`config.mk`:
```
export PLATFORM = ihp-sg13g2
export DESIGN_NAME = parity_checker_core
export DESIGN_NICKNAME = d
export VERILOG_FILES = /design/src/rtl/parity_checker_core.sv
export SDC_FILE = /design/constraint.sdc
export NUM_CORES = 1
export LEC_CHECK = 0
export ABC_AREA = 1
export BUFFER_PORTS_ARGS = -buffer_cell sg13g2_buf_2
export CAP_MARGIN = 20
export CORE_MARGIN = 20
export CORE_UTILIZATION = 46
export DETAILED_ROUTE_END_ITERATION = 10
export PLACE_DENSITY = 0.71
export REMOVE_ABC_BUFFERS = 1
export SYNTH_ARGS = -nofsm -noshare
export SYNTH_HDL_FRONTEND = slang
export SYNTH_SLANG_ARGS = --single-unit
```
`constraint.sdc`:
```
create_clock -name clk -period 2 [get_ports clk]
set_input_delay 0.2 -clock clk [delete_from_list [all_inputs] [get_ports clk]]
set_output_delay 0.2 -clock clk [all_outputs]
set_load 0.05 [all_outputs]
```
`src/rtl/parity_checker_core.sv`:
```
// parity_checker_core: even/odd parity check with a registered per-word result and link statistics.
// Defining PARITY_CHECKER_ERR_CNT_EN adds the err_cnt port and its saturating error counter.
module parity_checker_core #(
    parameter int DATA_W = 4,
    parameter int CNT_W  = 16
) (
    input  logic              clk,
    input  logic              rst_n,
    input  logic [DATA_W-1:0] data_in,
    input  logic              parity_bit,
    input  logic              parity_type,
    input  logic              in_valid,
    input  logic              clr,
    output logic              error,
    output logic              chk_valid,
    output logic              err_q,
    output logic              sticky_err,
    output logic [CNT_W-1:0]  word_cnt
`ifdef PARITY_CHECKER_ERR_CNT_EN
    ,
    output logic [CNT_W-1:0]  err_cnt
`endif
);

    logic             err_p0;
    logic             vld_p1;
    logic             err_p1;
    logic             sticky_p1;
    logic [CNT_W-1:0] word_cnt_p1;
`ifdef PARITY_CHECKER_ERR_CNT_EN
    logic [CNT_W-1:0] err_cnt_p1;
`endif

    // Counters stick at all-ones so a long-running link never reports a wrapped small value.
    function automatic logic [CNT_W-1:0] sat_inc(input logic [CNT_W-1:0] cnt);
        return (&cnt) ? cnt : cnt + CNT_W'(1);
    endfunction

    // Stage p0: combinational check, deliberately independent of in_valid and reset.
    assign err_p0 = (^data_in) ^ parity_bit ^ parity_type;
    assign error  = err_p0;

    // Stage p0 -> p1: per-word result.
    always_ff @(posedge clk or negedge rst_n) begin
        if (!rst_n) begin
            vld_p1 <= 1'b0;
            err_p1 <= 1'b0;
        end else begin
            vld_p1 <= in_valid;
            if (in_valid) begin
                err_p1 <= err_p0;
            end
        end
    end

    // Stage p0 -> p1: statistics; clr wins over a word arriving on the same edge.
    always_ff @(posedge clk or negedge rst_n) begin
        if (!rst_n) begin
            sticky_p1   <= 1'b0;
            word_cnt_p1 <= '0;
`ifdef PARITY_CHECKER_ERR_CNT_EN
            err_cnt_p1  <= '0;
`endif
        end else if (clr) begin
            sticky_p1   <= 1'b0;
            word_cnt_p1 <= '0;
`ifdef PARITY_CHECKER_ERR_CNT_EN
            err_cnt_p1  <= '0;
`endif
        end else if (in_valid) begin
            word_cnt_p1 <= sat_inc(word_cnt_p1);
            if (err_p0) begin
                sticky_p1  <= 1'b1;
`ifdef PARITY_CHECKER_ERR_CNT_EN
                err_cnt_p1 <= sat_inc(err_cnt_p1);
`endif
            end
        end
    end

    assign chk_valid  = vld_p1;
    assign err_q      = err_p1;
    assign sticky_err = sticky_p1;
    assign word_cnt   = word_cnt_p1;
`ifdef PARITY_CHECKER_ERR_CNT_EN
    assign err_cnt    = err_cnt_p1;
`endif

endmodule

```
# After elaboration in Yosys (flattened, before gate mapping)
# Index checks and enable logic that the tools add are counted.
# word_totals
regBits,19
in_bits,10
out_inout_bits,20
elab_cells,20
# op_classes
n_addsub,1
eq_ne,1
n_mux,6
bitwise_logic,2
reduce_logical,6
# op_table
cell,n
$mux 16,3
$add 16x1->16 const B,1
$reduce_and 16->1,1
$reduce_and 2->1,2
$reduce_bool 2->1,2
$reduce_xor 4->1,1
$mux 1,3
$ne 2x2->1 const B,1
$xor 1x1->1,2

# Depth between registers and ports, before layout
# Gate-level depths: netlist (run 1).
# depth
depth_word,6
ltp_mapped,12
ltp_nobuf,12

# Worst setup path after synthesis (run 1)
# No wires, ideal clock.
# synth_path
kind,register to register
start,"register word_cnt_p1[0], in the netlist word_cnt[0]"
end,"register word_cnt_p1[14], in the netlist word_cnt[14]"
setup_time_ns,0.120
t_arrival_ns,1.659
required_time_ns,1.880
path_slack_ns,0.221
path_stages_with_launch,13
path_buffers,1
period_less_slack_ns,1.779
cell_sequence,dfrbpq_1 -> nand2_2 -> nor3_2 -> nand4_1 -> nor3_2 -> nand4_1 -> nor3_2 -> nand3_1 -> nand2_2 -> nand2_2 -> buf_4 -> nand2_1 -> nand2_1
# synth_via
elab_chain_cells,4
word_cells_on_any_way,7
cone_classes,add/sub (1); eq/ne (1); mux (3); reduce/logical (2)
# synth_rtl
element,line_no,text
"start, declared",29,logic [CNT_W-1:0] word_cnt_p1;
"start signal, assigned",71,word_cnt_p1 <= sat_inc(word_cnt_p1);
$add 16x1->16,36,return (&cnt) ? cnt : cnt + CNT_W'(1);
$mux 16,36,
$mux 16,70,end else if (in_valid) begin
$mux 16,64,end else if (clr) begin
# Parallel ways exist; a longest one is shown, timed or not. The select of a mux whose other input is x is not followed.
# A chain may end at the register's enable or synchronous reset.

# Worst setup path after layout (run 1)
# layout_path
start,"register word_cnt_p1[1], in the netlist word_cnt[1]"
end,"register word_cnt_p1[8], in the netlist word_cnt[8]"
# The elaborated chain is that of the path after synthesis.

==> results.py, run 1 <==
metrics = {
    "critical_path": {
        "worstSetupPathType": "reg -> reg",
        "critPathLaunch": "word_cnt[1]",
        "r2r-start": "word_cnt[1]",
        "slowest_delay_ns": 0.23,
        "cp_slowest_cell": "dfrbpq_1",
        "cp_cell_sequence": "nand2_2 -> nor3_2 -> nand4_1 -> nor3_2 -> nand4_1 -> buf_2 -> nor3_2 -> nand3_1 -> nand2_2 -> nand2_2 -> buf_4 -> nand2_1 -> nand2_1",
        "crit_family": "simple AND/OR/NAND/NOR gates",
        "cp.arrival_ns": 1.91,
        "cp.required_ns": 2.08,
        "cp-end-kind": "flip-flop",
        "crit_buf_inv": 2,
        "critPathLaunchType": "flip-flop",
        "r2r_slack_ns": 0.17,
        "path_max_fanout": 8,
    },
    "sta": {
        "setup_violations": 0,
        "fanout_violations": 0,
        "finalSetupTns_ns": 0,
        "rsz0062_at_grt": "false",
        "timing.fmax_mhz": 547,
        "worstMarginPinSlew_ns": 0.226,
        "hold_violations": 0,
        "relSlewSlack_pct": 91.0,
        "fin_crit_sh_pct": 91.4,
        "final.setup_skew_ns": 0.00674,
        "timing.hold.ws_ns": 0.136,
        "final_max_slew_viol_count": 0,
        "layout_min_cycle_time_ns": 1.83,
    },
    "drt": {
        "drtPass1Iterations": 4,
        "vias": 1059,
        "wl_metal2_um": 2300,
        "wl_per_cell_um": 21.3,
        "drtIter0Drc": 63,
        "detail-route-antenna-nets": 0,
        "drcViolationCount": 0,
        "finalWirelength_um": 3980,
        "wl_metal4_um": 132,
        "routed-wl-metal3_um": 1540,
        "viasPerCell": 5.66,
    },
    "synth": {
        "synth_top_area_share_pct": 47.8,
        "avgSynthCellArea_sq_um": 13.7,
        "synth_seq_cells": 19,
        "synthesis.instances": 142,
        "synth_area_leaders": "dfrbpq_1 48%, nand2_1 13%, nand3_1 7.4%",
        "synthTopCellsByCount": "34 x nand2_1, 19 x dfrbpq_1, 18 x inv_1, 18 x nor2_1, 16 x nand3_1",
        "yosysMostFrequentCell": "nand2_1",
        "yosys.area.top_type": "dfrbpq_1",
        "yosys_warnings": 1,
        "syn-cell-area_sq_mm": 0.00195,
        "yosysSeqAreaShare_pct": 47.8,
        "netlist-cell-type-count": 17,
        "ys.flop_type": "dfrbpq_1",
    },
    "placement": {
        "dp_hpwl_um": 3180,
        "place_congestion": 0.488,
        "port_buffers": 29,
    },
    "power": {
        "powerDensity_mw_per_mm2": 326,
        "vdd_drop_max_v": 0.00337,
        "finalPower_mw": 0.762,
        "p_leak_nw": 105,
    },
    "clocking": {
        "cts_sinks": 19,
        "cts_max_path_buffers": 2,
        "htreeDepth": 2,
        "tritoncts": "done",
        "cts_made_buffers": 5,
        "insertion_delay_ns": 0.19,
        "clock-root-buffer": "buf_2",
        "clk_pin_slew_ns": 0.06,
    },
    "die": {
        "initial_core_util_pct": 49.7,
        "io_pins": 30,
        "num_rows": 16,
        "fp.dieH_um": 105,
        "taps": 0,
        "design.core.area_sq_mm": 0.00392,
        "die_x_um": 105,
        "fp.dieArea_sq_mm": 0.0110,
    },
    "global_route": {
        "grt_max_degree": 9,
        "grt_remaining_overflow": 0,
        "grt_pass1_vias": 1026,
        "track_usage_pct": 5.50,
        "grt_pass1_wl_um": 6410,
        "antenna_found_initial": 0,
    },
    "worst_hold_path": {
        "hp-class": "in -> reg",
        "hold_path_startpoint": "in_valid",
    },
    "run": {
        "drv_cap": 0,
    },
    "layout": {
        "synthToLayoutAreaGrowth_pct": 19.9,
        "diodes": 0,
        "drive_gt1_share_pct": 23.0,
        "nets": 198,
        "final_core_util_pct": 59.6,
    },
    "outcome": {
        "status": "completed",
    },
}
==> sequential cells by signal (all words and copies together), names as in the netlist <==
signal / count
word_cnt: 16
chk_valid: 1
err_q: 1
sticky_err: 1
==> logic make-up (layout without fill, tap and decap cells) <==
kind of cell	after synthesis	after routing	synth area share [%]
AO/OA/AOI/OAI	3	3	1.40
flip-flops	19	19	47.8
buffers and inverters	23	68	7.36
AND/OR/NAND/NOR	92	92	39.8
XOR/XNOR	5	5	3.72
==> metal layers <==
| layer | GRT usage [%] | vias up | part of all wire (%) |
|---|---|---|---|
| Metal5 | 0 | - | 0.025 |
| Metal3 | 7.77 | 32 | 39 |
| Metal4 | 0.225 | 2 | 3.3 |
| Metal2 | 15.0 | 465 | 58 |
| Metal1 | - | 560 | - |
==> layout by cell type (no fill, tap or decap), types with 2 or more instances in the layout <==
cell type  Yosys  routed
buf_1          3      13
nand2_2        3       3
nand2_1       34      34
nor2_1        18      18
nand3_1       16      16
a21oi_1        2       2
nor3_2         3       3
inv_1         18      19
dfrbpq_1      19      18
xnor2_1        4       4
nand4_1        3       3
nor3_1        14      14
buf_2          1      35
==> worst reg2reg max path: cells and delay by family (launching register included) <==
kind | cells | stage delay (ns)
buf+inv | 2 | 0.25
flops | 1 | 0.23
simple gates | 11 | 1.26
==> cell type report <==
type / count / area, sq um
timing repair buffer: 44 / 381
multi-input combinational: 100 / 875
clock inverter: 1 / 5.44
fill: 233 / 1580
inverter: 18 / 98.0
sequential: 19 / 933
clock buffer: 5 / 45.4
==> power by group <==
group | internal [mW] | switching, mW
Sequential | 0.527 | 0.00617
Clock | 0.0512 | 0.0803
Combinational | 0.0290 | 0.0684
Total | 0.607 | 0.155
==> final timing paths <==
kind / to / depth (start not counted)
worst min register to register: sticky_err / 2
max in group asynchronous: word_cnt[3] / 2
worst max-delay path: word_cnt[8] / 13
min in group asynchronous: word_cnt[10] / 1
worst min-delay path: chk_valid / 1
worst max register to register: word_cnt[8] / 13
==> timing repair <==
action | CTS | global route
endpoints found under the hold margin | 0 | 0
gates resized for setup | 0 | 2
endpoints found under the setup margin | 0 | 15
hold buffers | 0 | 0
setup buffers | 0 | 6
==> metrics by stage <==
stage	area [sq um]	cells	worst slack, ns
6_report	2340	187	0.171
5_1_grt	2340	187	0.00328
4_1_cts	2280	181	0.0488
3_5_place_dp	2230	175	0.0596
3_3_place_gp	2230	175	0.231
2_1_floorplan	1900	137	0.155
Power figures use the tool's default switching activity.
==> inputs of run 2 (changes only) <==
Settings changed: ABC_AREA 1 to unset, PLACE_DENSITY 0.71 to 0.75.
Clock period 2 ns to 1.6 ns, I/O delays scaled along.
==> results.py, run 2 <==
metrics = {
    "outcome": {
        "status": "completed",
    },
    "layout": {
        "drive_gt1_share_pct": 26.9,
        "fin_area_sq_mm": 0.00215,
        "layoutNonFillerInstCount": 145,
        "nets": 156,
        "largest_register_ffs": 16,
        "final_cell_mix": "34 x buf_2, 19 x dfrbpq_1, 13 x nor2_1",
        "synthToLayoutAreaGrowth_pct": 16.9,
        "final_common_cell": "buf_2",
        "diodes": 0,
    },
    "synth": {
        "avgSynthCellArea_sq_um": 16.9,
        "netlist-cell-type-count": 26,
        "ys.flop_type": "dfrbpq_1",
        "yosys.area.top_type": "dfrbpq_1",
        "yosysMostFrequentCell": "dfrbpq_1",
        "yosysSeqAreaShare_pct": 50.5,
        "syn-cell-area_sq_mm": 0.00184,
        "synthesis.instances": 109,
        "synthTopCellsByCount": "19 x dfrbpq_1, 13 x nor2_1, 10 x nor3_1",
        "synth_area_leaders": "dfrbpq_1 51%, mux2_1 5.9%, nor2_1 5.1%",
        "yosys_warnings": 1,
        "synth_top_area_share_pct": 50.5,
        "synth_seq_cells": 19,
    },
    "die": {
        "io_pins": 30,
        "fp.dieArea_sq_mm": 0.0107,
        "die_x_um": 103,
        "taps": 0,
        "initial_core_util_pct": 48.4,
        "design.core.area_sq_mm": 0.00380,
        "num_rows": 16,
        "fp.dieH_um": 103,
    },
    "sta": {
        "fanout_violations": 0,
        "timing.fmax_mhz": 795,
        "setup_violations": 0,
        "final.setup_skew_ns": 0.00550,
        "fin_crit_sh_pct": 78.7,
        "layout_min_cycle_time_ns": 1.26,
        "fin_ws_ns": 0.342,
        "final_max_slew_viol_count": 0,
        "worstMarginPinSlew_ns": 0.330,
        "finalSetupTns_ns": 0,
        "relSlewSlack_pct": 86.8,
        "hold_violations": 0,
        "rsz0062_at_grt": "false",
    },
    "clocking": {
        "holdBufCountCts": 0,
        "tritoncts": "done",
        "post_cts_resized": 0,
        "cts_setup_buffers": 0,
        "htreeDepth": 2,
        "clk_pin_slew_ns": 0.06,
        "cts_made_buffers": 5,
        "clock-root-buffer": "buf_2",
        "cts_max_path_buffers": 2,
        "cts_sinks": 19,
        "insertion_delay_ns": 0.19,
    },
    "critical_path": {
        "crit_family": "simple AND/OR/NAND/NOR gates",
        "worstSetupPathType": "reg -> reg",
        "cp_cell_sequence": "nand4_1 -> nor4_2 -> and4_1 -> nor3_1",
        "critPathLaunchType": "flip-flop",
        "cp-end-kind": "flip-flop",
        "path_max_fanout": 6,
        "cp.arrival_ns": 1.33,
        "cp.required_ns": 1.67,
        "slowest_delay_ns": 0.32,
        "cp_slowest_cell": "nor4_2",
        "crit_buf_inv": 0,
    },
    "global_route": {
        "grt_remaining_overflow": 0,
        "grt_pass1_vias": 848,
        "grt_pass1_wl_um": 5210,
        "track_usage_pct": 4.53,
        "antenna_found_initial": 0,
        "grt_max_degree": 9,
    },
    "drt": {
        "drtIter0Drc": 41,
        "drcViolationCount": 0,
        "vias": 843,
        "viasPerCell": 5.81,
        "drtPass1Iterations": 4,
        "wl_per_cell_um": 22.7,
        "finalWirelength_um": 3290,
        "detail-route-antenna-nets": 0,
    },
    "power": {
        "vdd_drop_max_v": 0.00309,
        "powerDensity_mw_per_mm2": 426,
        "p_leak_nw": 111,
    },
    "placement": {
        "place_area_sq_mm": 0.00210,
        "place_inst": 139,
        "place_congestion": 0.494,
        "place_ws_ns": 0.366,
        "port_buffers": 29,
        "dp_hpwl_um": 2670,
    },
    "worst_hold_path": {
        "hp-class": "in -> reg",
    },
    "run": {
        "drv_cap": 0,
    },
}
-- run 2: worst register-to-register path, delay by kind of cell (launching register included) --
kind / cells / stage delay (ns)
and+or+nand+nor: 4 / 0.89
DFF: 1 / 0.25
-- run 2: through the flow --
stage | total power [mW] | utilization [%] | hold WS [ns]
after CTS | 0.926 | 56.6 | 0.0999
after floorplan | 0.730 | - | 0.192
after global placement | 0.770 | 55.3 | 0.284
after detailed placement | 0.771 | 55.3 | 0.287
final | 0.918 | 56.6 | 0.107
after global routing | 0.950 | 56.6 | 0.0810
-- run 2: path summary, 6_finish.rpt --
check	end	from	slack [ns]	cells past startpoint
max reg2reg	word_cnt[14]	word_cnt[7]	0.34	4
min in group asynchronous	word_cnt[15]	rst_n	0.17	1
min	chk_valid	in_valid	0.11	1
max in group asynchronous	word_cnt[1]	rst_n	1.13	2
max	word_cnt[14]	word_cnt[7]	0.34	4
min reg2reg	err_q	err_q	0.30	2
-- run 2: where the power goes --
part	total (mW)	switching (mW)	internal, mW
clock	0.158	0.0943	0.0638
combinational	0.100	0.0668	0.0334
sequential	0.660	0.00547	0.654
-- run 2: final cells by class --
class,count,area (sq um)
Fill cell,225,1650
Sequential cell,19,931
Multi-Input combinational cell,78,831
Timing Repair Buffer,33,292
Inverter,9,49.0
Clock buffer,5,45.4
Clock inverter,1,5.44
-- run 2: kinds of logic (layout without fill, tap and decap cells) --
family,after synthesis,in the layout,synth area share (%)
muxes,7,7,7.00
buffers and inverters,12,48,4.33
and+or+nand+nor,54,54,28.3
AOI/OAI and AO/OA,12,12,5.91
xor gates and xnor gates,5,5,3.94
DFF,19,19,50.5
-- run 2: per-layer routing --
metal	routed length (um)	track usage [%]	vias up
Metal2	1980	12.8	373
Metal4	17	0	0
Metal5	0	0	-
Metal3	1300	6.24	7
Metal1	-	-	463
==> inputs of run 3 (changes only) <==
Settings changed: ABC_AREA set to 1, PLACE_DENSITY 0.75 to 0.74.
Clock period 1.6 ns to 1.1 ns, I/O delays scaled along.
==> results.py, run 3 (synthesized netlist as in run 1, its figures left out) <==
metrics = {
    "sta": {
        "hold_violations": 0,
        "fin_crit_sh_pct": 135,
        "fin_ws_ns": -0.384,
        "timing.fmax_mhz": 674,
        "setup_violations": 16,
        "final_max_slew_viol_count": 0,
        "layout_min_cycle_time_ns": 1.48,
        "final.setup_skew_ns": 0.00734,
        "worstMarginPinSlew_ns": 0.227,
        "relSlewSlack_pct": 91.0,
        "rsz0062_at_grt": "true",
        "fanout_violations": 0,
    },
    "global_route": {
        "antenna_found_initial": 0,
        "use_metal3_pct": 7.70,
        "use_metal2_pct": 18.2,
        "grt_max_degree": 9,
        "busiest_layer": "Metal2",
        "grt_pass1_wl_um": 7300,
        "grt_remaining_overflow": 0,
        "grt_pass1_vias": 1181,
        "grtUsagemetal4_pct": 0.225,
        "track_usage_pct": 6.16,
    },
    "drt": {
        "detail-route-antenna-nets": 0,
        "wl_per_cell_um": 20.4,
        "finalWirelength_um": 4440,
        "drcViolationCount": 0,
        "drtPass1Iterations": 4,
        "drtIter0Drc": 93,
        "viasPerCell": 5.25,
        "vias": 1145,
    },
    "clocking": {
        "insertion_delay_ns": 0.19,
        "htreeDepth": 2,
        "clock-root-buffer": "buf_2",
        "clk_pin_slew_ns": 0.06,
        "cts_max_path_buffers": 2,
        "tritoncts": "done",
        "cts_sinks": 19,
        "cts_made_buffers": 5,
    },
    "critical_path": {
        "crit_buf_inv": 1,
        "worstSetupPathType": "reg -> reg",
        "critPathLaunchType": "flip-flop",
        "cp_slowest_cell": "dfrbpq_1",
        "r2r-start": "word_cnt[1]",
        "cp.arrival_ns": 1.56,
        "slowest_delay_ns": 0.20,
        "cp_cell_sequence": "nand2_2 -> nor3_2 -> nand4_1 -> nor3_2 -> nand4_1 -> nor3_2 -> nand3_1 -> nand2_2 -> buf_4 -> nand3_1 -> nand2_2",
        "cp.required_ns": 1.17,
        "cp-end-kind": "flip-flop",
        "crit_family": "simple AND/OR/NAND/NOR gates",
        "critPathLaunch": "word_cnt[1]",
        "path_max_fanout": 7,
    },
    "layout": {
        "final_common_cell": "buf_1",
        "diodes": 0,
        "final_cell_mix": "41 x buf_1, 34 x buf_2, 33 x nand2_1",
        "nets": 229,
        "drive_gt1_share_pct": 22.9,
        "largest_register_ffs": 16,
        "synthToLayoutAreaGrowth_pct": 34.4,
        "fin_area_sq_mm": 0.00262,
        "num-fill-cells": 219,
    },
    "outcome": {
        "status": "finished, violations left",
        "violations": "negative setup slack",
    },
    "die": {
        "fp.dieArea_sq_mm": 0.0110,
        "die_x_um": 105,
        "num_rows": 16,
        "taps": 0,
        "initial_core_util_pct": 49.7,
        "design.core.area_sq_mm": 0.00392,
        "fp.dieH_um": 105,
        "io_pins": 30,
    },
    "power": {
        "p_leak_nw": 91.1,
        "power.switching_mw": 0.290,
        "p_int_mw": 1.12,
        "pwr-share-comb_pct": 14.1,
        "vdd_drop_max_v": 0.00514,
        "swShare_pct": 20.7,
        "p_seq_share_pct": 68.7,
        "clkPwrFrac_pct": 17.2,
        "powerDensity_mw_per_mm2": 537,
    },
    "placement": {
        "port_buffers": 29,
        "place_congestion": 0.489,
        "place_area_sq_mm": 0.00246,
        "place_ws_ns": -0.356,
        "dp_hpwl_um": 3540,
    },
    "worst_hold_path": {
        "hp-class": "in -> reg",
        "hold_path_startpoint": "in_valid",
    },
    "run": {
        "drv_cap": 0,
    },
}
[run 3: changes by cell type in the layout (fill, tap and decap cells not counted), moves of 5 or more]
cell / previous run / this run
a21oi_1: 8 / 2
nand2_1: 5 / 33
inv_1: 10 / 18
buf_1: 4 / 41
nand3_1: 4 / 16
mux2_1: 6 / 0
nor2b_1: 5 / 0
[run 3: power groups by stage]
| stage | sequential, mW | clock [mW] | combinational [mW] |
|---|---|---|---|
| after floorplan | 1.02 | 0 | 0.0631 |
| after global placement | 0.980 | 0 | 0.191 |
| after detailed placement | 0.981 | 0 | 0.197 |
| after CTS | 0.965 | 0.247 | 0.199 |
| after global routing | 0.965 | 0.276 | 0.214 |
| final | 0.966 | 0.242 | 0.198 |
[run 3: metrics by stage]
step	power [mW]	hold WS (ns)	TNS [ns]	cells	util, %
after floorplan	1.09	0.142	-11.46	137	-
after global placement	1.17	0.246	-4.28	200	62.7
after detailed placement	1.18	0.243	-5.38	200	62.7
after CTS	1.41	0.0312	-5.41	216	66.2
after global routing	1.46	0.0197	-7.78	218	66.8
final	1.41	0.0364	-5.66	218	66.8
[run 3: per-layer routing]
layer   up-vias  routed length [um]
Metal3       27                1600
Metal2      493                2710
Metal5        -                   0
Metal1      625                   -
Metal4        0                 127
[run 3: area by class of cell]
type	count	area [sq um]	share of cell area [%]
multi-input cells	100	893	34.1
repair buffers	75	642	24.5
clock buffers	5	45.4	1.73
clock inverters	1	5.44	0.208
flip-flops and latches	19	933	35.6
inverters	18	99.8	3.81
[run 3: path summary, 6_finish.rpt]
kind / endpoint / slack (ns) / cells after the start
setup reg to reg: word_cnt[3] / -0.38 / 11
setup / recovery: word_cnt[3] / -0.38 / 11
hold reg to reg: sticky_err / 0.31 / 2
max in group asynchronous: word_cnt[11] / 0.67 / 2
min in group asynchronous: word_cnt[10] / 0.13 / 1
hold / removal: chk_valid / 0.04 / 1
[run 3: timing repair]
action	in CTS	in global routing
pin swaps	3	4
endpoints found under the setup margin	16	16
resized for setup	2	3
setup buffers	11	3
endpoints found under the hold margin	0	0
hold buffers	0	0
[run 3: worst reg2reg max path, stage by stage (launching register included)]
cell and delay (ns):
dfrbpq_1 0.20, nand2_2 0.06, nor3_2 0.09, nand4_1 0.15, nor3_2 0.11, nand4_1 0.15
nor3_2 0.12, nand3_1 0.14, nand2_2 0.08, buf_4 0.12, nand3_1 0.09, nand2_2 0.05
